### src/rtl/dzcpu_defs_pkg.sv
// Shared definitions for the dzcpu micro-sequencer: state encoding,
// interrupt vector base, interrupt source bit positions, and interrupt flow id.
package dzcpu_defs;

   typedef enum logic [1:0] {
      ST_FETCH = 2'd0,
      ST_EXEC  = 2'd1,
      ST_INT   = 2'd2
   } seq_state_e;

   localparam logic [7:0] INT_VEC_BASE = 8'h40;
   localparam logic [7:0] FLOW_ID_INT  = 8'd167;

   localparam int unsigned INT_SRC_VBLANK  = 0;
   localparam int unsigned INT_SRC_LCDSTAT = 1;
   localparam int unsigned INT_SRC_TIMER   = 2;
   localparam int unsigned INT_SRC_SERIAL  = 3;
   localparam int unsigned INT_SRC_JOYPAD  = 4;

   // Vector low byte for interrupt source n: 0x40 + 8*n
   function automatic logic [7:0] int_vector(input logic [2:0] n);
      return INT_VEC_BASE + {2'b00, n, 3'b000};
   endfunction

endpackage

### src/rtl/dzcpu_int_arbiter.sv
// Fixed-priority interrupt arbiter: the lowest pending source wins.
// The acknowledge is a one-cycle registered pulse; the vector is held until the next dispatch.
module dzcpu_int_arbiter
   import dzcpu_defs::*;
#(
   parameter int unsigned NUM_INT = 5
) (
   input  logic               iClock,
   input  logic               iReset_n,
   input  logic [NUM_INT-1:0] iPending,
   input  logic               iDispatch,
   output logic               oAny,
   output logic [NUM_INT-1:0] oIntAck,
   output logic [7:0]         oIntVector
);

   logic [NUM_INT-1:0] pick_oh;
   logic [2:0]         pick_idx;
   logic [NUM_INT-1:0] ack_q, ack_d;
   logic [7:0]         vec_q, vec_d;

   assign oAny = |iPending;

   // Priority pick: scan from the highest source down so the lowest set bit is kept last
   always_comb begin
      pick_oh  = '0;
      pick_idx = '0;
      for (int unsigned i = NUM_INT; i > 0; i--) begin
         if (iPending[i-1]) begin
            pick_oh        = '0;
            pick_oh[i-1]   = 1'b1;
            pick_idx       = 3'(i - 1);
         end
      end
   end

   // Ack pulses only on a dispatch cycle; vector is updated on dispatch and otherwise held
   always_comb begin
      ack_d = '0;
      vec_d = vec_q;
      if (iDispatch) begin
         ack_d = pick_oh;
         vec_d = int_vector(pick_idx);
      end
   end

   // Ack/vector registers
   always_ff @(posedge iClock or negedge iReset_n) begin
      if (!iReset_n) begin
         ack_q <= '0;
         vec_q <= '0;
      end else begin
         ack_q <= ack_d;
         vec_q <= vec_d;
      end
   end

   assign oIntAck    = ack_q;
   assign oIntVector = vec_q;

endmodule

### src/rtl/dzcpu_ucode_seq.sv
// Micro-program sequencer for the dzcpu core: owns the uPC addressing the ucode ROM,
// loads flow entry points from the opcode/CB LUTs, and resolves end-of-flow.
// Interrupt dispatch (INT state, arbiter, IME) is built only when DZCPU_INT_EN is defined.
module dzcpu_ucode_seq
   import dzcpu_defs::*;
#(
   parameter int unsigned          UPC_W        = 8,
   parameter logic [UPC_W-1:0]     INT_FLOW_IDX = UPC_W'(FLOW_ID_INT),
   parameter int unsigned          NUM_INT      = 5
) (
   input  logic               iClock,
   input  logic               iReset_n,
   input  logic               iMopValid,
   input  logic [UPC_W-1:0]   iLutIdx,
   input  logic [UPC_W-1:0]   iCbLutIdx,
   input  logic               iStall,
   input  logic               iEof,
   input  logic               iEofZ,
   input  logic               iEofNz,
   input  logic               iJcb,
   input  logic               iFlagZ,
   input  logic               iEi,
   input  logic               iDi,
   input  logic [NUM_INT-1:0] iIE,
   input  logic [NUM_INT-1:0] iIF,
   output logic [UPC_W-1:0]   oUopAddr,
   output logic               oFetchReq,
   output logic [NUM_INT-1:0] oIntAck,
   output logic [7:0]         oIntVector,
   output logic               oIme
);

   seq_state_e       state_q, state_d;
   logic [UPC_W-1:0] upc_q, upc_d;
   logic             flow_end;

   assign flow_end = iEof | (iEofZ & iFlagZ) | (iEofNz & ~iFlagZ);

`ifdef DZCPU_INT_EN
   logic dispatch;
   logic int_any;
   logic ime_q, ime_d;

   dzcpu_int_arbiter #(
      .NUM_INT (NUM_INT)
   ) u_int_arbiter (
      .iClock     (iClock),
      .iReset_n   (iReset_n),
      .iPending   (iIE & iIF),
      .iDispatch  (dispatch),
      .oAny       (int_any),
      .oIntAck    (oIntAck),
      .oIntVector (oIntVector)
   );

   // IME: EI sets, DI overrides EI, dispatch clears; updates even while stalled
   always_comb begin
      ime_d = ime_q;
      if (iEi)      ime_d = 1'b1;
      if (iDi)      ime_d = 1'b0;
      if (dispatch) ime_d = 1'b0;
   end

   // IME register
   always_ff @(posedge iClock or negedge iReset_n) begin
      if (!iReset_n) ime_q <= 1'b0;
      else           ime_q <= ime_d;
   end

   assign oIme = ime_q;
`else
   logic unused_int_inputs;
   assign unused_int_inputs = ^{iEi, iDi, iIE, iIF};
   assign oIntAck    = '0;
   assign oIntVector = '0;
   assign oIme       = 1'b0;
`endif

   // Next-state and next-uPC; stall freezes both
   always_comb begin
      state_d = state_q;
      upc_d   = upc_q;
`ifdef DZCPU_INT_EN
      dispatch = 1'b0;
`endif
      if (!iStall) begin
         case (state_q)
            ST_FETCH: begin
               if (iMopValid) begin
                  upc_d   = iLutIdx;
                  state_d = ST_EXEC;
               end
            end
            ST_EXEC: begin
               if (flow_end) begin
`ifdef DZCPU_INT_EN
                  if (ime_q && int_any) begin
                     state_d = ST_INT;
                  end else begin
                     state_d = ST_FETCH;
                     upc_d   = '0;
                  end
`else
                  state_d = ST_FETCH;
                  upc_d   = '0;
`endif
               end else if (iJcb) begin
                  upc_d = iCbLutIdx;
               end else begin
                  upc_d = upc_q + UPC_W'(1);
               end
            end
            default: begin
               // Pending set may have been cleared by software since the boundary
`ifdef DZCPU_INT_EN
               if (int_any) begin
                  dispatch = 1'b1;
                  upc_d    = INT_FLOW_IDX;
                  state_d  = ST_EXEC;
               end else begin
                  state_d = ST_FETCH;
                  upc_d   = '0;
               end
`else
               state_d = ST_FETCH;
               upc_d   = '0;
`endif
            end
         endcase
      end
   end

   // State and uPC registers
   always_ff @(posedge iClock or negedge iReset_n) begin
      if (!iReset_n) begin
         state_q <= ST_FETCH;
         upc_q   <= '0;
      end else begin
         state_q <= state_d;
         upc_q   <= upc_d;
      end
   end

   assign oUopAddr  = upc_q;
   assign oFetchReq = (state_q == ST_FETCH);

endmodule

### config.mk
export PLATFORM = asap7
export DESIGN_NAME = dzcpu_ucode_seq
export DESIGN_NICKNAME = d
export VERILOG_FILES = /design/src/rtl/dzcpu_defs_pkg.sv /design/src/rtl/dzcpu_int_arbiter.sv /design/src/rtl/dzcpu_ucode_seq.sv
export SDC_FILE = /design/constraint.sdc
export NUM_CORES = 1
export LEC_CHECK = 0
export ABC_AREA = 1
export BUFFER_PORTS_ARGS = -buffer_cell BUFx3_ASAP7_75t_R
export CORE_UTILIZATION = 29
export CORNER = TC
export CTS_CLUSTER_DIAMETER = 8
export DETAILED_ROUTE_END_ITERATION = 6
export HOLD_SLACK_MARGIN = 8.0
export REMOVE_ABC_BUFFERS = 1
export SETUP_SLACK_MARGIN = 10.0
export SYNTH_ARGS = -nofsm -noshare
export SYNTH_HDL_FRONTEND = slang
export SYNTH_SLANG_ARGS = --single-unit
### constraint.sdc
# times in ps, capacitances in fF
create_clock -name iClock -period 640 [get_ports iClock]
set_input_delay 64 -clock iClock [delete_from_list [all_inputs] [get_ports iClock]]
set_output_delay 64 -clock iClock [all_outputs]
set_load 3 [all_outputs]
### asap7_excerpts/config.mk
# Excerpt of asap7/config.mk
# A value set with ?= is a default, which the design's own settings replace.
export DONT_USE_CELLS          = *x1p*_ASAP7* *xp*_ASAP7*
export DONT_USE_CELLS          += SDF* ICG*
export IO_PLACER_H             ?= M4
export IO_PLACER_V             ?= M5
export MIN_ROUTING_LAYER       ?= M2
export MIN_CLK_ROUTING_LAYER   ?= M4
export MAX_ROUTING_LAYER       ?= M7
### asap7_excerpts/tech.lef
# Excerpt of asap7/lef/asap7_tech_1x_201209.lef
LAYER M1
  TYPE ROUTING ;
  DIRECTION VERTICAL ;
  PITCH 0.036 ;
  WIDTH 0.018 ;
END M1
LAYER M2
  TYPE ROUTING ;
  DIRECTION HORIZONTAL ;
  WIDTH 0.018 ;
  PITCH 0.045 0.036 ;
END M2
LAYER M3
  TYPE ROUTING ;
  DIRECTION VERTICAL ;
  PITCH 0.036 ;
  WIDTH 0.018 ;
END M3
LAYER M4
  TYPE ROUTING ;
  DIRECTION HORIZONTAL ;
  PITCH 0.048 ;
  WIDTH 0.024 ;
END M4
LAYER M5
  TYPE ROUTING ;
  DIRECTION VERTICAL ;
  PITCH 0.048 ;
  WIDTH 0.024 ;
END M5
LAYER M6
  TYPE ROUTING ;
  DIRECTION HORIZONTAL ;
  PITCH 0.064 ;
  WIDTH 0.032 ;
END M6
LAYER M7
  TYPE ROUTING ;
  DIRECTION VERTICAL ;
  PITCH 0.064 ;
  WIDTH 0.032 ;
  TYPE ROUTING ;
  DIRECTION VERTICAL ;
END M7
# Excerpt of asap7/lef/asap7sc7p5t_28_R_1x_220121a.lef
SITE asap7sc7p5t
  CLASS CORE ;
  SIZE 0.054 BY 0.270 ;
END asap7sc7p5t
### asap7_excerpts/setRC.tcl
# Excerpt of asap7/setRC.tcl
# kohm/um and fF/um, for estimates until the routed wires are extracted.
set_layer_rc -layer M2 -resistance 4.62311E-02 -capacitance 1.84542E-01
set_layer_rc -layer M3 -resistance 3.63251E-02 -capacitance 1.53955E-01
set_layer_rc -layer M4 -resistance 2.03083E-02 -capacitance 1.89434E-01
set_layer_rc -layer M5 -resistance 1.93005E-02 -capacitance 1.71593E-01
set_layer_rc -layer M6 -resistance 1.18619E-02 -capacitance 1.76146E-01
set_layer_rc -layer M7 -resistance 1.25311E-02 -capacitance 1.47030E-01
set_wire_rc -signal -resistance 3.23151E-02 -capacitance 1.73323E-01
set_wire_rc -clock -resistance 5.13971E-02 -capacitance 1.44549E-01
### asap7_excerpts/cells.lib
/* Parts of the Liberty data used for synthesis and timing (excerpt, values as in the source).
   Cells: for some kinds of gate, the type with the most total area after synthesis (run 1). It also
   covers part of the worst setup path after layout (run 1). Some of that path's arcs have their
   delay table, with only the index points near the path's slews and loads. Of an arc's conditions,
   only those that set its delay on the path are kept. Further tables are examples, with their first
   few index points only. Units and nominal conditions, the same in each file, are given once.
   Everything else is left out. */
/* asap7/lib/NLDM/asap7sc7p5t_AO_RVT_TT_nldm_211120.lib.gz */
library (asap7sc7p5t_AO_RVT_TT_nldm_211120) {
  delay_model : table_lookup;
  capacitive_load_unit (1,ff);
  leakage_power_unit : "1pW";
  time_unit : "1ps";
  voltage_unit : "1V";
  nom_temperature : 25;
  nom_voltage : 0.7;
  operating_conditions (PVT_0P7V_25C) {
    process : 1;
    temperature : 25;
    voltage : 0.7;
  }
  lu_table_template (delay_template_7x7_x1) {
    variable_1 : input_net_transition;
    variable_2 : total_output_net_capacitance;
  }
  cell (AO21x1_ASAP7_75t_R) {
    area : 0.08748;
    pin (Y) {
      direction : output;
      function : "(A1 * A2) + (B)";
      max_capacitance : 46.08;
      timing () {
        related_pin : "B";
        timing_sense : positive_unate;
        timing_type : combinational;
        when : "(!A1 * A2)";
        cell_rise (delay_template_7x7_x1) {
          index_1 ("20, 40");
          index_2 ("0.72, 1.44, 2.88");
          values ( \
            "18.483, 21.5831, 27.4473", \
            "22.6296, 25.7789, 31.7062" \
          );
        }
      }
    }
    pin (A1) {
      direction : input;
      capacitance : 0.556025;
      rise_capacitance : 0.556025;
      fall_capacitance : 0.547479;
    }
    pin (A2) {
      direction : input;
      capacitance : 0.57002;
      rise_capacitance : 0.57002;
      fall_capacitance : 0.56961;
    }
    pin (B) {
      direction : input;
      capacitance : 0.570737;
      rise_capacitance : 0.56451;
      fall_capacitance : 0.570737;
    }
  }
  cell (AOI21x1_ASAP7_75t_R) {
    area : 0.11664;
    leakage_power () {
      value : 126.959;
    }
    pin (Y) {
      direction : output;
      function : "(!A1 * !B) + (!A2 * !B)";
      max_capacitance : 23.04;
    }
    pin (A1) {
      direction : input;
      capacitance : 1.11252;
      rise_capacitance : 1.09883;
      fall_capacitance : 1.11252;
    }
    pin (A2) {
      direction : input;
      capacitance : 0.963289;
      rise_capacitance : 0.963289;
      fall_capacitance : 0.962465;
    }
    pin (B) {
      direction : input;
      capacitance : 1.13437;
      rise_capacitance : 1.13437;
      fall_capacitance : 1.1324;
    }
  }
}
/* asap7/lib/NLDM/asap7sc7p5t_INVBUF_RVT_TT_nldm_220122.lib.gz */
library (asap7sc7p5t_INVBUF_RVT_TT_nldm_211120) {
  lu_table_template (delay_template_7x7_x1) {
    variable_1 : input_net_transition;
    variable_2 : total_output_net_capacitance;
  }
  cell (BUFx2_ASAP7_75t_R) {
    area : 0.0729;
    leakage_power () {
      value : 136.426;
    }
    pin (Y) {
      direction : output;
      function : "A";
      max_capacitance : 92.16;
    }
    pin (A) {
      direction : input;
      capacitance : 0.534279;
      rise_capacitance : 0.534279;
      fall_capacitance : 0.53423;
    }
  }
  cell (INVx2_ASAP7_75t_R) {
    area : 0.05832;
    pin (Y) {
      direction : output;
      function : "!A";
      max_capacitance : 92.16;
      timing () {
        related_pin : "A";
        timing_sense : negative_unate;
        timing_type : combinational;
        cell_fall (delay_template_7x7_x1) {
          index_1 ("80, 160");
          index_2 ("1.44, 2.88");
          values ( \
            "16.4394, 22.9061", \
            "21.1929, 30.1373" \
          );
        }
      }
    }
    pin (A) {
      direction : input;
      capacitance : 1.19281;
      rise_capacitance : 1.19281;
      fall_capacitance : 1.19161;
    }
  }
  cell (INVx4_ASAP7_75t_R) {
    area : 0.08748;
    pin (Y) {
      direction : output;
      function : "!A";
      max_capacitance : 184.32;
      timing () {
        related_pin : "A";
        timing_sense : negative_unate;
        timing_type : combinational;
        cell_rise (delay_template_7x7_x1) {
          index_1 ("40, 80, 160");
          index_2 ("11.52, 23.04, 46.08");
          values ( \
            "28.0286, 40.0879, 62.8896", \
            "38.2356, 54.0581, 77.8081", \
            "52.3909, 74.2495, 105.985" \
          );
        }
      }
    }
    pin (A) {
      direction : input;
      capacitance : 2.33645;
      rise_capacitance : 2.3361;
      fall_capacitance : 2.33645;
    }
  }
}
/* asap7/lib/NLDM/asap7sc7p5t_OA_RVT_TT_nldm_211120.lib.gz */
library (asap7sc7p5t_OA_RVT_TT_nldm_211120) {
  lu_table_template (delay_template_7x7_x1) {
    variable_1 : input_net_transition;
    variable_2 : total_output_net_capacitance;
  }
  cell (OA21x2_ASAP7_75t_R) {
    area : 0.10206;
    pin (Y) {
      direction : output;
      function : "(A1 * B) + (A2 * B)";
      max_capacitance : 92.16;
      timing () {
        related_pin : "A1";
        timing_sense : positive_unate;
        timing_type : combinational;
        cell_fall (delay_template_7x7_x1) {
          index_1 ("20, 40");
          index_2 ("5.76, 11.52");
          values ( \
            "36.8611, 46.9376", \
            "41.5246, 51.5884" \
          );
        }
      }
      timing () {
        related_pin : "A2";
        timing_sense : positive_unate;
        timing_type : combinational;
        cell_rise (delay_template_7x7_x1) {
          index_1 ("10, 20, 40");
          index_2 ("1.44, 2.88, 5.76");
          values ( \
            "21.9589, 25.6327, 31.9927", \
            "25.0815, 28.7889, 35.1427", \
            "30.4579, 34.2161, 40.6171" \
          );
        }
      }
    }
    pin (A1) {
      direction : input;
      capacitance : 0.554684;
      rise_capacitance : 0.547145;
      fall_capacitance : 0.554684;
    }
    pin (A2) {
      direction : input;
      capacitance : 0.584891;
      rise_capacitance : 0.583924;
      fall_capacitance : 0.584891;
    }
    pin (B) {
      direction : input;
      capacitance : 0.572654;
      rise_capacitance : 0.572654;
      fall_capacitance : 0.565111;
    }
  }
  cell (OAI21x1_ASAP7_75t_R) {
    area : 0.11664;
    leakage_power () {
      value : 140.085;
    }
    pin (Y) {
      direction : output;
      function : "(!A1 * !A2) + (!B)";
      max_capacitance : 46.08;
    }
    pin (A1) {
      direction : input;
      capacitance : 1.1124;
      rise_capacitance : 1.1124;
      fall_capacitance : 1.09705;
    }
    pin (A2) {
      direction : input;
      capacitance : 0.952497;
      rise_capacitance : 0.952497;
      fall_capacitance : 0.952422;
    }
    pin (B) {
      direction : input;
      capacitance : 1.25069;
      rise_capacitance : 1.24855;
      fall_capacitance : 1.25069;
    }
  }
}
/* asap7/lib/NLDM/asap7sc7p5t_SEQ_RVT_TT_nldm_220123.lib */
library (asap7sc7p5t_SEQ_RVT_TT_nldm_220123) {
  lu_table_template (delay_template_7x7) {
    variable_1 : input_net_transition;
    variable_2 : total_output_net_capacitance;
  }
  power_lut_template (passive_power_template_7x1) {
    variable_1 : input_transition_time;
  }
  cell (DFFASRHQNx1_ASAP7_75t_R) {
    area : 0.37908;
    leakage_power () {
      value : 288.555;
    }
    pin (QN) {
      direction : output;
      function : "IQN";
      max_capacitance : 46.08;
      timing () {
        related_pin : "CLK";
        timing_sense : non_unate;
        timing_type : rising_edge;
        cell_rise (delay_template_7x7) {
          index_1 ("10, 20");
          index_2 ("5.76, 11.52, 23.04");
          values ( \
            "80.8384, 105.117, 151.12", \
            "84.197, 108.496, 154.343" \
          );
        }
      }
    }
    pin (CLK) {
      direction : input;
      capacitance : 0.462899;
      rise_capacitance : 0.462899;
      fall_capacitance : 0.461096;
      internal_power () {
        when : "(!D * !RESETN * !SETN * !QN)";
        rise_power (passive_power_template_7x1) {
          index_1 ("5, 10");
          values ( \
            "0.267014, 0.264108" \
          );
        }
      }
    }
    pin (D) {
      direction : input;
      capacitance : 0.561679;
      rise_capacitance : 0.561679;
      fall_capacitance : 0.558755;
    }
    pin (RESETN) {
      direction : input;
      capacitance : 0.73979;
      rise_capacitance : 0.73979;
      fall_capacitance : 0.737324;
    }
    pin (SETN) {
      direction : input;
      capacitance : 1.07945;
      rise_capacitance : 1.07724;
      fall_capacitance : 1.07945;
    }
    ff (IQN,IQNN) {
      clear : "!SETN";
      clocked_on : "CLK";
      next_state : "!D";
      preset : "!RESETN";
    }
  }
}
Word-level counts from Yosys, hierarchy flattened
Cells that the tools add are included.
Widths: inputs -> output; s select.
Cells by class
  $add $sub $neg: 1
  bitwise logic cells: 6
  eq/ne operators: 3
  reductions and logical operators: 3
  mux-type cells: 7
Operators by type and width (number)
  $mux 8: 3
  $pmux 8 s2: 1
  $add 8x1->8 const B: 1
  $mux 2: 2
  $ne 2x2->1 const B: 2
  $pmux 2 s2: 1
  $reduce_and 3->1: 1
  $and 1x1->1: 2
  $eq 2x1->1 const B: 1
  $logic_not 2->1: 1
  $not 1->1: 2
  $or 1x1->1: 2
  $reduce_and 2->1: 1
Storage, ports and cells
  input port bits: 37
  word-level logic and storage cells: 22
  register bits after elaboration: 10
  output and inout bits: 23

Longest topological paths before layout
Gate-level depths: netlist (run 1).
  depth after elaboration: 5
  mapped depth: 7
  gate-level depth less buffers: 6

Worst setup path before layout (run 1)
OpenSTA, ideal clock, no wires.
  kind: reg2reg
  from: register state_q[0]
  to: register upc_q[2], in the netlist oUopAddr[2]
  library setup time: 18.8 ps
  clock period less this slack: 232.7 ps
  data arrival time: 213.9 ps
  path buffers: 1
  setup slack: 407.3 ps
  stages on the path, launching flop included: 6
  data required time: 621.2 ps
  cell sequence: DFFASRHQNx1 -> BUFx6f -> AO21x2 -> NOR2x2 -> AND3x1 -> OA21x2
Between the ends
  cells in the longest elaborated chain, start to end: 3
  elaborated cells between the ends (all ways): 5
  classes of those cells: eq/ne (2); mux (1); reduce/logical (2)
RTL lines
  start: declaration: line dzcpu_ucode_seq.sv:33  | seq_state_e state_q, state_d;
  start signal: assignment: line dzcpu_ucode_seq.sv:139  | state_q <= state_d;
  $logic_not 2->1: line dzcpu_ucode_seq.sv:87  | case (state_q)
  $ne 2x2->1 (no line)
  $reduce_and 2->1 (no line)
  end signal: assignment: line dzcpu_ucode_seq.sv:140  | upc_q <= upc_d;
  end: declaration: line dzcpu_ucode_seq.sv:34  | logic [UPC_W-1:0] upc_q, upc_d;
Parallel ways exist; a longest one is shown, timed or not.
A chain may end at the register's enable or synchronous reset.

Final worst setup path (run 1)
Same ends and word-level chain as after synthesis.

The excerpt's cells in the synthesized netlist (run 1)
Cells by type
  DFFASRHQNx1: number 9, area 3.412 µm²
  AOI21x1: number 12, area 1.400 µm²
  BUFx2: number 14, area 1.021 µm²
  OAI21x1: number 8, area 0.933 µm²
  OA21x2: number 4, area 0.408 µm²
  AO21x1: number 4, area 0.350 µm²
  INVx2: number 4, area 0.233 µm²
  INVx4: number 1, area 0.087 µm²
  types not in the excerpt (20): number 59, area 6.007 µm²
  total: number 115, area 13.851 µm²

Worst setup path after layout (run 1), arc by arc
Loads are pin plus wire capacitance. Wire resistance can move a delay away from a plain table lookup.
Start of the path
  kind: reg2reg
  launch clock arrival: 38.1 ps
Arc by arc
  DFFASRHQNx1: arc CLK to QN, edges rise to rise, wire delay to the input 0.0 ps, input slew 17.6 ps, load 12.32 fF, cell delay 110.0 ps, arrival at the output 148.1 ps
  INVx2: arc A to Y, edges rise to fall, wire delay to the input 1.5 ps, input slew 122.8 ps, load 1.24 fF, cell delay 17.9 ps, arrival at the output 167.5 ps
  OA21x2: arc A1 to Y, edges fall to fall, wire delay to the input 0.1 ps, input slew 23.1 ps, load 9.76 fF, cell delay 43.8 ps, arrival at the output 211.4 ps
  INVx4: arc A to Y, edges fall to rise, wire delay to the input 1.4 ps, input slew 41.8 ps, load 12.10 fF, cell delay 28.6 ps, arrival at the output 241.3 ps
  AO21x1: arc B to Y, edges rise to rise, wire delay to the input 1.1 ps, input slew 36.5 ps, load 0.64 fF, cell delay 21.5 ps, arrival at the output 264.0 ps
  OA21x2: arc A2 to Y, edges rise to rise, wire delay to the input 0.0 ps, input slew 12.3 ps, load 0.68 fF, cell delay 20.7 ps, arrival at the output 284.8 ps
End of the path
  data arrival time: 284.9 ps
  data required time: 661.0 ps
  setup slack: 376.1 ps

==> metrics.cfg, run 1 <==
[floorplan]
io_pins=60
fp-row-count=25
dieWidth_um=8.91
start_util_pct=29.9
die_y_um=8.91
die_area_um2=79.4
core_um2=46.3

[yosys]
synth_cell_types=28
seq_area_frac_synth_pct=24.6
synth_fa_ha_area_share_pct=0
synth-xor-area-share_pct=2.32
ys_seq_elements=9
synth_compound_area_share_pct=29.2
synth_comb_area_leader=compound AO/OA/AOI/OAI gates
synth_cells=115
synth-simple-area-share_pct=22.6
syn_avg_cell_area_um2=0.120
yosys_warnings=1
synth_area_um2=13.9

[critical_path]
path_buf_inv=2
critPathMostFrequentCell=OA21x2
crit_slowest_cell=DFFASRHQNx1
worstPathCellList=INVx2, OA21x2, INVx4, AO21x1, OA21x2
path_class=register to register
reg2reg_depth=5
cp_top_family=flip-flops
crit_required_ps=661
path_depth=5
cp.arrival_ps=285
cpPeakStageDelay_ps=110
cp-start-kind=register
worstPathMaxFanout=12
cp-end-kind=register

[finish]
drive_above_1_share_pct=40.6
diodes=0
synthToLayoutAreaGrowth_pct=28.1
final_nets=193
finalInstanceArea_um2=17.7

[power]
swShare_pct=47.1
p_sw_uw=60.7
p_seq_share_pct=31.5
p_total_uw=129
leakage_uw=0.0114
intPower_uw=68.2
power_frac_comb_pct=59.3
max-vdd-ir-drop_mv=1.13
clkPwrFrac_pct=9.2
power_density_nw_per_um2=7260

[sta]
post-route-period-util_pct=41.2
max_slew_margin_pct=61.6
hold_viol=0
fmax_ghz=3.79
setup_violations=0
skew_ps=2.31
finalCriticalPeriod_ps=264
rsz0062_at_grt=false
tns_ps=0
max_slew.worst_pin.slew_ps=123
slew_viol_final=0

[place]
dp_hpwl_um=241
placed_area_um2=17.5
finalWeightedCongestion=0.527
io_buffer_count=33

[global_route]
grt_max_degree=13
grt_pass1_vias=1125
groute.usage.overall_pct=4.89
grt_overflow=0
grt_pass1_wl_um=479

[clock_network]
numCtsBuffers=3
htree_levels=1
clkTransAtPathRegs_ps=18
cts_tree=built
clk_latency_ps=38
cts_root_buf=BUFx2
cts_sinks=9
cts_hold_buffers=0
ctsResizeCount=0
postCtsSetupBuffers=0
ctsLongestPathBuffers=2

[worst_hold_path]
hold_class=input port to async pin

[route]
via_per_inst=5.02
drcViolationCount=0
vias=1030
drtIter0Drc=14
routed_wl_um=282
wl_per_cell_um=1.38
drt_pass1_iterations=2
ant_nets=0

[job]
cap_violations=0

[outcome]
status=complete, no violations

==> synthesized netlist by cell type <==
| master | number | area, um^2 |
|---|---|---|
| DFFASRHQNx1 | 9 | 3.41 |
| TIEHIx1 | 1 | 0.0437 |
| OR3x1 | 1 | 0.0875 |
| AOI211x1 | 4 | 0.700 |
| BUFx2 | 14 | 1.02 |
| OA21x2 | 4 | 0.408 |
| AO21x2 | 1 | 0.102 |
| INVx4 | 1 | 0.0875 |
| CKINVDCx10 | 1 | 0.350 |
| OAI21x1 | 8 | 0.933 |
| NOR3x1 | 1 | 0.160 |
| OA22x2 | 1 | 0.146 |
| BUFx6f | 2 | 0.292 |
| BUFx12f | 1 | 0.262 |
| NAND3x1 | 2 | 0.321 |
| AND2x2 | 7 | 0.612 |
| NOR2x1 | 10 | 0.875 |
| OR2x2 | 3 | 0.262 |
| NAND2x1 | 4 | 0.350 |
| XOR2x2 | 2 | 0.321 |
| AO21x1 | 4 | 0.350 |
| NOR2x2 | 2 | 0.292 |
| INVx1 | 12 | 0.525 |
| AND3x1 | 2 | 0.175 |
| INVx2 | 4 | 0.233 |
| BUFx3 | 1 | 0.0875 |
| TIELOx1 | 1 | 0.0437 |
| AOI21x1 | 12 | 1.40 |
==> flip-flops by register name (all words and copies together) (netlist names) <==
signal and count:
oUopAddr 8, state_q 1
==> kinds of logic after synthesis <==
family | Yosys count
other cells | 2
flops | 9
compound gates | 34
buf+inv | 36
simple gates | 32
xor+xnor | 2
==> worst reg2reg max path, stage delays in order (launching register included) <==
cell and delay, ps:
DFFASRHQNx1 110, INVx2 19, OA21x2 44, INVx4 30
AO21x1 23, OA21x2 21
==> per-stage QoR <==
stage	utilization (%)	setup WS (ps)	hold WS (ps)	instances
floorplan	-	391	42.8	118
finish	38.3	376	16.9	205
CTS	38.3	375	16.4	205
global placement	37.7	379	61.6	201
detailed placement	37.7	377	61.4	201
global route	38.3	364	14.2	205
==> cell usage in the layout (no fill, tap or decap), drive strengths merged, types with 5 or more instances in the layout <==
cell type | synthesis | final
BUF | 18 | 37
INV | 17 | 17
TIELO | 1 | 14
AOI21 | 12 | 12
NOR2 | 12 | 12
DFFASRHQN | 9 | 9
TIEHI | 1 | 9
OAI21 | 8 | 8
AND2 | 7 | 7
AO21 | 5 | 5
==> power by group through the flow <==
| stage | Clock (uW) | Combinational (uW) | Sequential [uW] |
|---|---|---|---|
| after CTS | 12.2 | 77.2 | 40.9 |
| after floorplan | 0 | 56.4 | 40.3 |
| after global routing | 12.9 | 80.8 | 41.8 |
| after global placement | 0 | 76.3 | 41.1 |
| final | 11.9 | 76.4 | 40.6 |
| after detailed placement | 0 | 77.0 | 41.3 |
==> final timing paths <==
path | from | to | slack, ps
max in group asynchronous | iReset_n | oUopAddr[3]$_DFFE_PN0P_ | 608
min in group iClock | iLutIdx[5] | oUopAddr[5]$_DFFE_PN0P_ | 47
max | state_q[0]$_DFFE_PN0P_ | oUopAddr[2]$_DFFE_PN0P_ | 376
max reg2reg | state_q[0]$_DFFE_PN0P_ | oUopAddr[2]$_DFFE_PN0P_ | 376
min | iReset_n | oUopAddr[5]$_DFFE_PN0P_ | 17
min reg2reg | oUopAddr[7]$_DFFE_PN0P_ | oUopAddr[7]$_DFFE_PN0P_ | 77
==> routing by layer <==
layer / global-route usage (%) / up-vias / wire, um / share of wire, %
M1: - / 408 / - / -
M2: 9.11 / 525 / 93 / 33
M3: 9.42 / 72 / 128 / 45
M4: 3.10 / 23 / 36 / 13
M5: 2.36 / 2 / 23 / 8.2
M6: 0 / 0 / 0 / 0
M7: 0 / - / 0 / 0
==> final cells by class <==
| cell class | instances | area, um^2 |
|---|---|---|
| fill | 246 | 28.5 |
| tap | 50 | 1.46 |
| sequential | 9 | 3.41 |
| inverter | 18 | 1.20 |
| multi-input combinational | 68 | 7.49 |
| timing repair buffer | 33 | 2.89 |
| tie | 23 | 1.01 |
| clock buffer | 4 | 0.292 |
Power figures use the tool's default switching activity.
==> run 2: changes to the inputs <==
==> constraint.sdc (replaced) <==
# times in ps, capacitances in fF
create_clock -name iClock -period 230 [get_ports iClock]
set_input_delay 23 -clock iClock [delete_from_list [all_inputs] [get_ports iClock]]
set_output_delay 23 -clock iClock [all_outputs]
set_load 3 [all_outputs]
==> run 2 against run 1 <==
Net effect: clock-buffer cell count is the same; non-clock buffer count increased by 14; largest power group unchanged; combinational power rose to 3.2 times the previous value; fmax increased by 24%; critical path depth fell by 1; via count grew 3.1%; critical endpoint unchanged; power rose to 3.0 times the previous value.
==> metrics.cfg, run 2 (same netlist as run 1, synthesis figures left out) <==
[route]
routed_wl_um=293
drcViolationCount=0
ant_nets=0
highest-signal-layer=M5
drtIter0Drc=10
wl_m4_um=38
m2_length_um=93
drt_pass1_iterations=2
wl_per_cell_um=1.34
wl_m3_um=134
vias=1062
via_per_inst=4.85

[floorplan]
io_pins=60
core_um2=46.3
die_area_um2=79.4
dieWidth_um=8.91
die_y_um=8.91
fp-row-count=25
start_util_pct=29.9

[clock_network]
cts_tree=built
clkTransAtPathRegs_ps=19
cts_root_buf=BUFx2
htree_levels=1
postCtsSetupBuffers=0
cts_sinks=9
clk_latency_ps=39
ctsLongestPathBuffers=2
numCtsBuffers=3

[sta]
max_slew.worst_pin.slew_ps=53.1
finalCriticalPeriod_ps=213
setup_violations=0
hold_viol=0
max_slew_margin_pct=83.4
post-route-period-util_pct=92.8
slew_viol_final=0
rsz0062_at_grt=false
holdWs_ps=14.8
skew_ps=2.65
tns_ps=0
fmax_ghz=4.69

[finish]
diodes=0
largest_reg_flops=8
final_common_cell=BUFx3
drive_above_1_share_pct=45.6
final_nets=207
synthToLayoutAreaGrowth_pct=36.1
final_cell_mix=BUFx3, TIELOx1, INVx1, AOI21x1, BUFx2

[place]
io_buffer_count=33
finalWeightedCongestion=0.533
dp_hpwl_um=255

[power]
leakage_uw=0.0126
intPower_uw=206
power_frac_comb_pct=64.3
clkPwrFrac_pct=9.0
p_sw_uw=175
p_seq_share_pct=26.8
swShare_pct=46.0
power_density_nw_per_um2=20200
max-vdd-ir-drop_mv=3.01

[critical_path]
path_class=register to register
cpPeakStageDelay_ps=78
worstPathCellList=AO21x2, NOR2x2, AND3x1, OA21x2
cp_top_family=flip-flops
crit_required_ps=252
crit_slowest_cell=DFFASRHQNx1
cp.arrival_ps=235
path_buf_inv=0
worstPathMaxFanout=5
cp-start-kind=register
cp-end-kind=register

[global_route]
grt_overflow=0
grt_pass1_vias=1195
grt_pass1_wl_um=482
groute.usage.overall_pct=4.96
grt_max_degree=12

[worst_hold_path]
hold_class=input port to register

[outcome]
status=complete, no violations

[job]
cap_violations=0

==> run 2: cell count changes in the layout (fill, tap and decap cells not counted) <==
| cell | change |
|---|---|
| BUFx2 | +8 |
| BUFx3 | +6 |
==> run 2: power by group through the flow <==
| stage | registers, uW | clock network, uW | logic [uW] |
|---|---|---|---|
| 6_report | 102 | 34.3 | 245 |
| 3_5_place_dp | 104 | 0 | 245 |
| 5_1_grt | 104 | 36.3 | 258 |
| 3_3_place_gp | 103 | 0 | 242 |
| 2_1_floorplan | 112 | 0 | 157 |
| 4_1_cts | 103 | 34.4 | 248 |
==> run 2: what timing repair did <==
| action | CTS | global route |
|---|---|---|
| hold buffers | 7 | 1 |
| hold endpoints to repair | 14 | 4 |
| resized for setup | 0 | 0 |
==> run 2: area by class of cell <==
cell class / instances / area, um^2
clock buffers: 4 / 0.292
fillers: 252 / 27.4
inverters: 18 / 1.20
multi-input cells: 68 / 7.49
flip-flops and latches: 9 / 3.41
well taps: 50 / 1.46
tie cells: 23 / 1.01
repair buffers: 47 / 3.99
==> run 2: path summary, 6_finish.rpt <==
path,to,cells after the start,startpoint,slack (ps)
max,oUopAddr[2]$_DFFE_PN0P_,4,state_q[0]$_DFFE_PN0P_,17
min,oUopAddr[5]$_DFFE_PN0P_,3,iJcb,15
max reg2reg,oUopAddr[2]$_DFFE_PN0P_,4,state_q[0]$_DFFE_PN0P_,17
min reg2reg,oUopAddr[7]$_DFFE_PN0P_,3,oUopAddr[7]$_DFFE_PN0P_,77
max in group asynchronous,oUopAddr[2]$_DFFE_PN0P_,4,iReset_n,188
min in group asynchronous,oUopAddr[5]$_DFFE_PN0P_,4,iReset_n,24
==> run 2: through the flow <==
step           util, %  area [um^2]  std cells  power, uW  setup WS [ps]
2_1_floorplan        -         13.1        118        269          -19.1
3_3_place_gp      38.8         18.0        207        346           16.4
3_5_place_dp      38.8         18.0        207        349           15.4
4_1_cts           40.6         18.8        218        385           15.8
5_1_grt           40.7         18.9        219        399           10.9
6_report          40.7         18.9        219        382           16.6
==> run 2: layer usage <==
layer / vias to the layer above / global-route usage [%]
M1: 436 / -
M2: 542 / 8.11
M3: 59 / 9.90
M4: 25 / 3.73
M5: 0 / 2.64
M6: 0 / 0
M7: - / 0
==> run 2: tightest hold or removal path: stages <==
cell and delay [ps]:
BUFx3 22, OAI21x1 16, AOI21x1 8
==> run 3: changes to the inputs <==
--- a/config.mk
+++ b/config.mk
@@ -7,11 +7,12 @@
 export LEC_CHECK = 0
 export ABC_AREA = 1
 export BUFFER_PORTS_ARGS = -buffer_cell BUFx3_ASAP7_75t_R
-export CORE_UTILIZATION = 29
+export CORE_UTILIZATION = 41
 export CORNER = TC
 export CTS_CLUSTER_DIAMETER = 8
 export DETAILED_ROUTE_END_ITERATION = 6
 export HOLD_SLACK_MARGIN = 8.0
+export PLACE_DENSITY = 0.77
 export REMOVE_ABC_BUFFERS = 1
 export SETUP_SLACK_MARGIN = 10.0
 export SYNTH_ARGS = -nofsm -noshare
==> run 3 against run 2 <==
Net effect: final cell count is 4.1% lower; highest routed layer unchanged; worst setup slack better by 2.8 ps; combinational power hardly changed; register-to-register slack better by 3 ps.
==> metrics.cfg, run 3 (same netlist as run 1, synthesis figures left out) <==
[outcome]
status=complete, no violations

[power]
leakage_uw=0.0125
swShare_pct=45.9
power_density_nw_per_um2=20500
p_sw_uw=175
power_frac_comb_pct=64.1
p_seq_share_pct=26.8
clkPwrFrac_pct=9.1
intPower_uw=206
max-vdd-ir-drop_mv=10.4

[critical_path]
cpPeakStageDelay_ps=77
worstPathCellList=AO21x2, NOR2x2, AND3x1, OA21x2
r2r_end=oUopAddr[1]$_DFFE_PN0P_
path_class=register to register
crit_end=oUopAddr[1]$_DFFE_PN0P_
cp-end-kind=register
timing.reg2reg.setup_slack_ps=19
path_buf_inv=0
cp_top_family=flip-flops
path_depth=4
cp-start-kind=register
crit_required_ps=252
r2r-start=state_q[0]$_DFFE_PN0P_
crit_slowest_cell=DFFASRHQNx1
worstPathMaxFanout=5
reg2reg_depth=4
cp-startpoint=state_q[0]$_DFFE_PN0P_
cp.arrival_ps=233

[finish]
final_common_cell=BUFx3
multiInputGateArea_um2=7.49
finalInstanceArea_um2=18.5
utilization_pct=56.6
synthToLayoutAreaGrowth_pct=33.9
seq_area_um2=3.41
largest_reg_flops=8
fin_cells=210
drive_above_1_share_pct=45.2
diodes=0
n_fill_cell=189
final_nets=206
final_cell_mix=BUFx3, TIELOx1, INVx1, AOI21x1, BUFx2

[clock_network]
cts_root_buf=BUFx2
cts_tree=built
ctsResizeCount=0
htree_levels=1
clkTransAtPathRegs_ps=20
numCtsBuffers=3
cts_sinks=9
ctsLongestPathBuffers=2
clk_latency_ps=39

[job]
cap_violations=0

[sta]
setup_violations=0
max_slew.worst_pin.slew_ps=52.0
rsz0062_at_grt=false
skew_ps=2.15
fmax_ghz=4.75
post-route-period-util_pct=91.6
finalCriticalPeriod_ps=211
slew_viol_final=0
max_slew_margin_pct=83.7
fin_ws_ps=19.3
hold_viol=0

[floorplan]
fp-row-count=21
die_area_um2=61.0
io_pins=60
core_um2=32.8
start_util_pct=42.3
dieWidth_um=7.81
die_y_um=7.81

[global_route]
grt_max_degree=12
groute.usage.overall_pct=5.85
grt_pass1_wl_um=456
grt_pass1_vias=1177
grt_overflow=0

[place]
dp.cells=198
place_ws_ps=16.2
finalWeightedCongestion=0.481
io_buffer_count=33
dp_hpwl_um=239
placed_area_um2=17.7

[route]
ant_nets=0
wl_per_cell_um=1.28
vias=1061
drt_pass1_iterations=2
drtIter0Drc=2
routed_wl_um=268
via_per_inst=5.05
drcViolationCount=0

[worst_hold_path]
hold_class=input port to async pin

## run 3: cell count changes in the layout (fill, tap and decap cells not counted)
cell and delta:
BUFx2 -1
## run 3: worst register-to-register path, stage delays in order (launching register included)
cell and delay [ps]:
DFFASRHQNx1 77, AO21x2 45, NOR2x2 22, AND3x1 29, OA21x2 22
## run 3: area by class of cell
type                       instances  area share [%]
clock buffer                       4            1.57
inverter                          18            6.45
multi-input combinational         68            40.4
sequential                         9            18.4
tap                               42            6.60
tie                               23            5.42
timing repair buffer              46            21.1
## run 3: how the worst min path moves through the flow
stage	start	end	slack (ps)	cells past startpoint
finish	iReset_n	oUopAddr[7]$_DFFE_PN0P_	9	3
global route	iReset_n	oUopAddr[1]$_DFFE_PN0P_	10	3
CTS	iReset_n	oUopAddr[0]$_DFFE_PN0P_	9	3
detailed placement	iReset_n	oUopAddr[1]$_DFFE_PN0P_	20	1
global placement	iReset_n	oUopAddr[1]$_DFFE_PN0P_	20	1
floorplan	iReset_n	oUopAddr[0]$_DFFE_PN0P_	2	0
## run 3: what timing repair did
item	CTS	global route
setup buffers	0	1
hold endpoints to repair	14	0
hold buffers	7	0
setup endpoints to repair	0	1
## run 3: layer usage
metal  routed length (um)  track usage (%)  up-vias
M7                      0                0        -
M6                      0                0        0
M5                     28             3.03        0
M4                     29             3.19       29
M3                    129             12.4       62
M2                     81             10.1      536
M1                      -                -      434
## run 3: per-stage QoR
step / setup TNS, ps / hold slack [ps] / power (uW)
2_1_floorplan: -129 / 1.84 / 269
3_3_place_gp: 0 / 20.2 / 340
3_5_place_dp: 0 / 20.4 / 344
4_1_cts: 0 / 8.73 / 380
5_1_grt: 0 / 9.53 / 395
6_report: 0 / 9.19 / 381
## run 3: power by group through the flow
stage	combinational (uW)	clock, uW	sequential [uW]
after floorplan	157	0	112
after global placement	237	0	103
after detailed placement	240	0	104
after CTS	242	35.0	103
after global routing	255	36.2	104
final	244	34.6	102
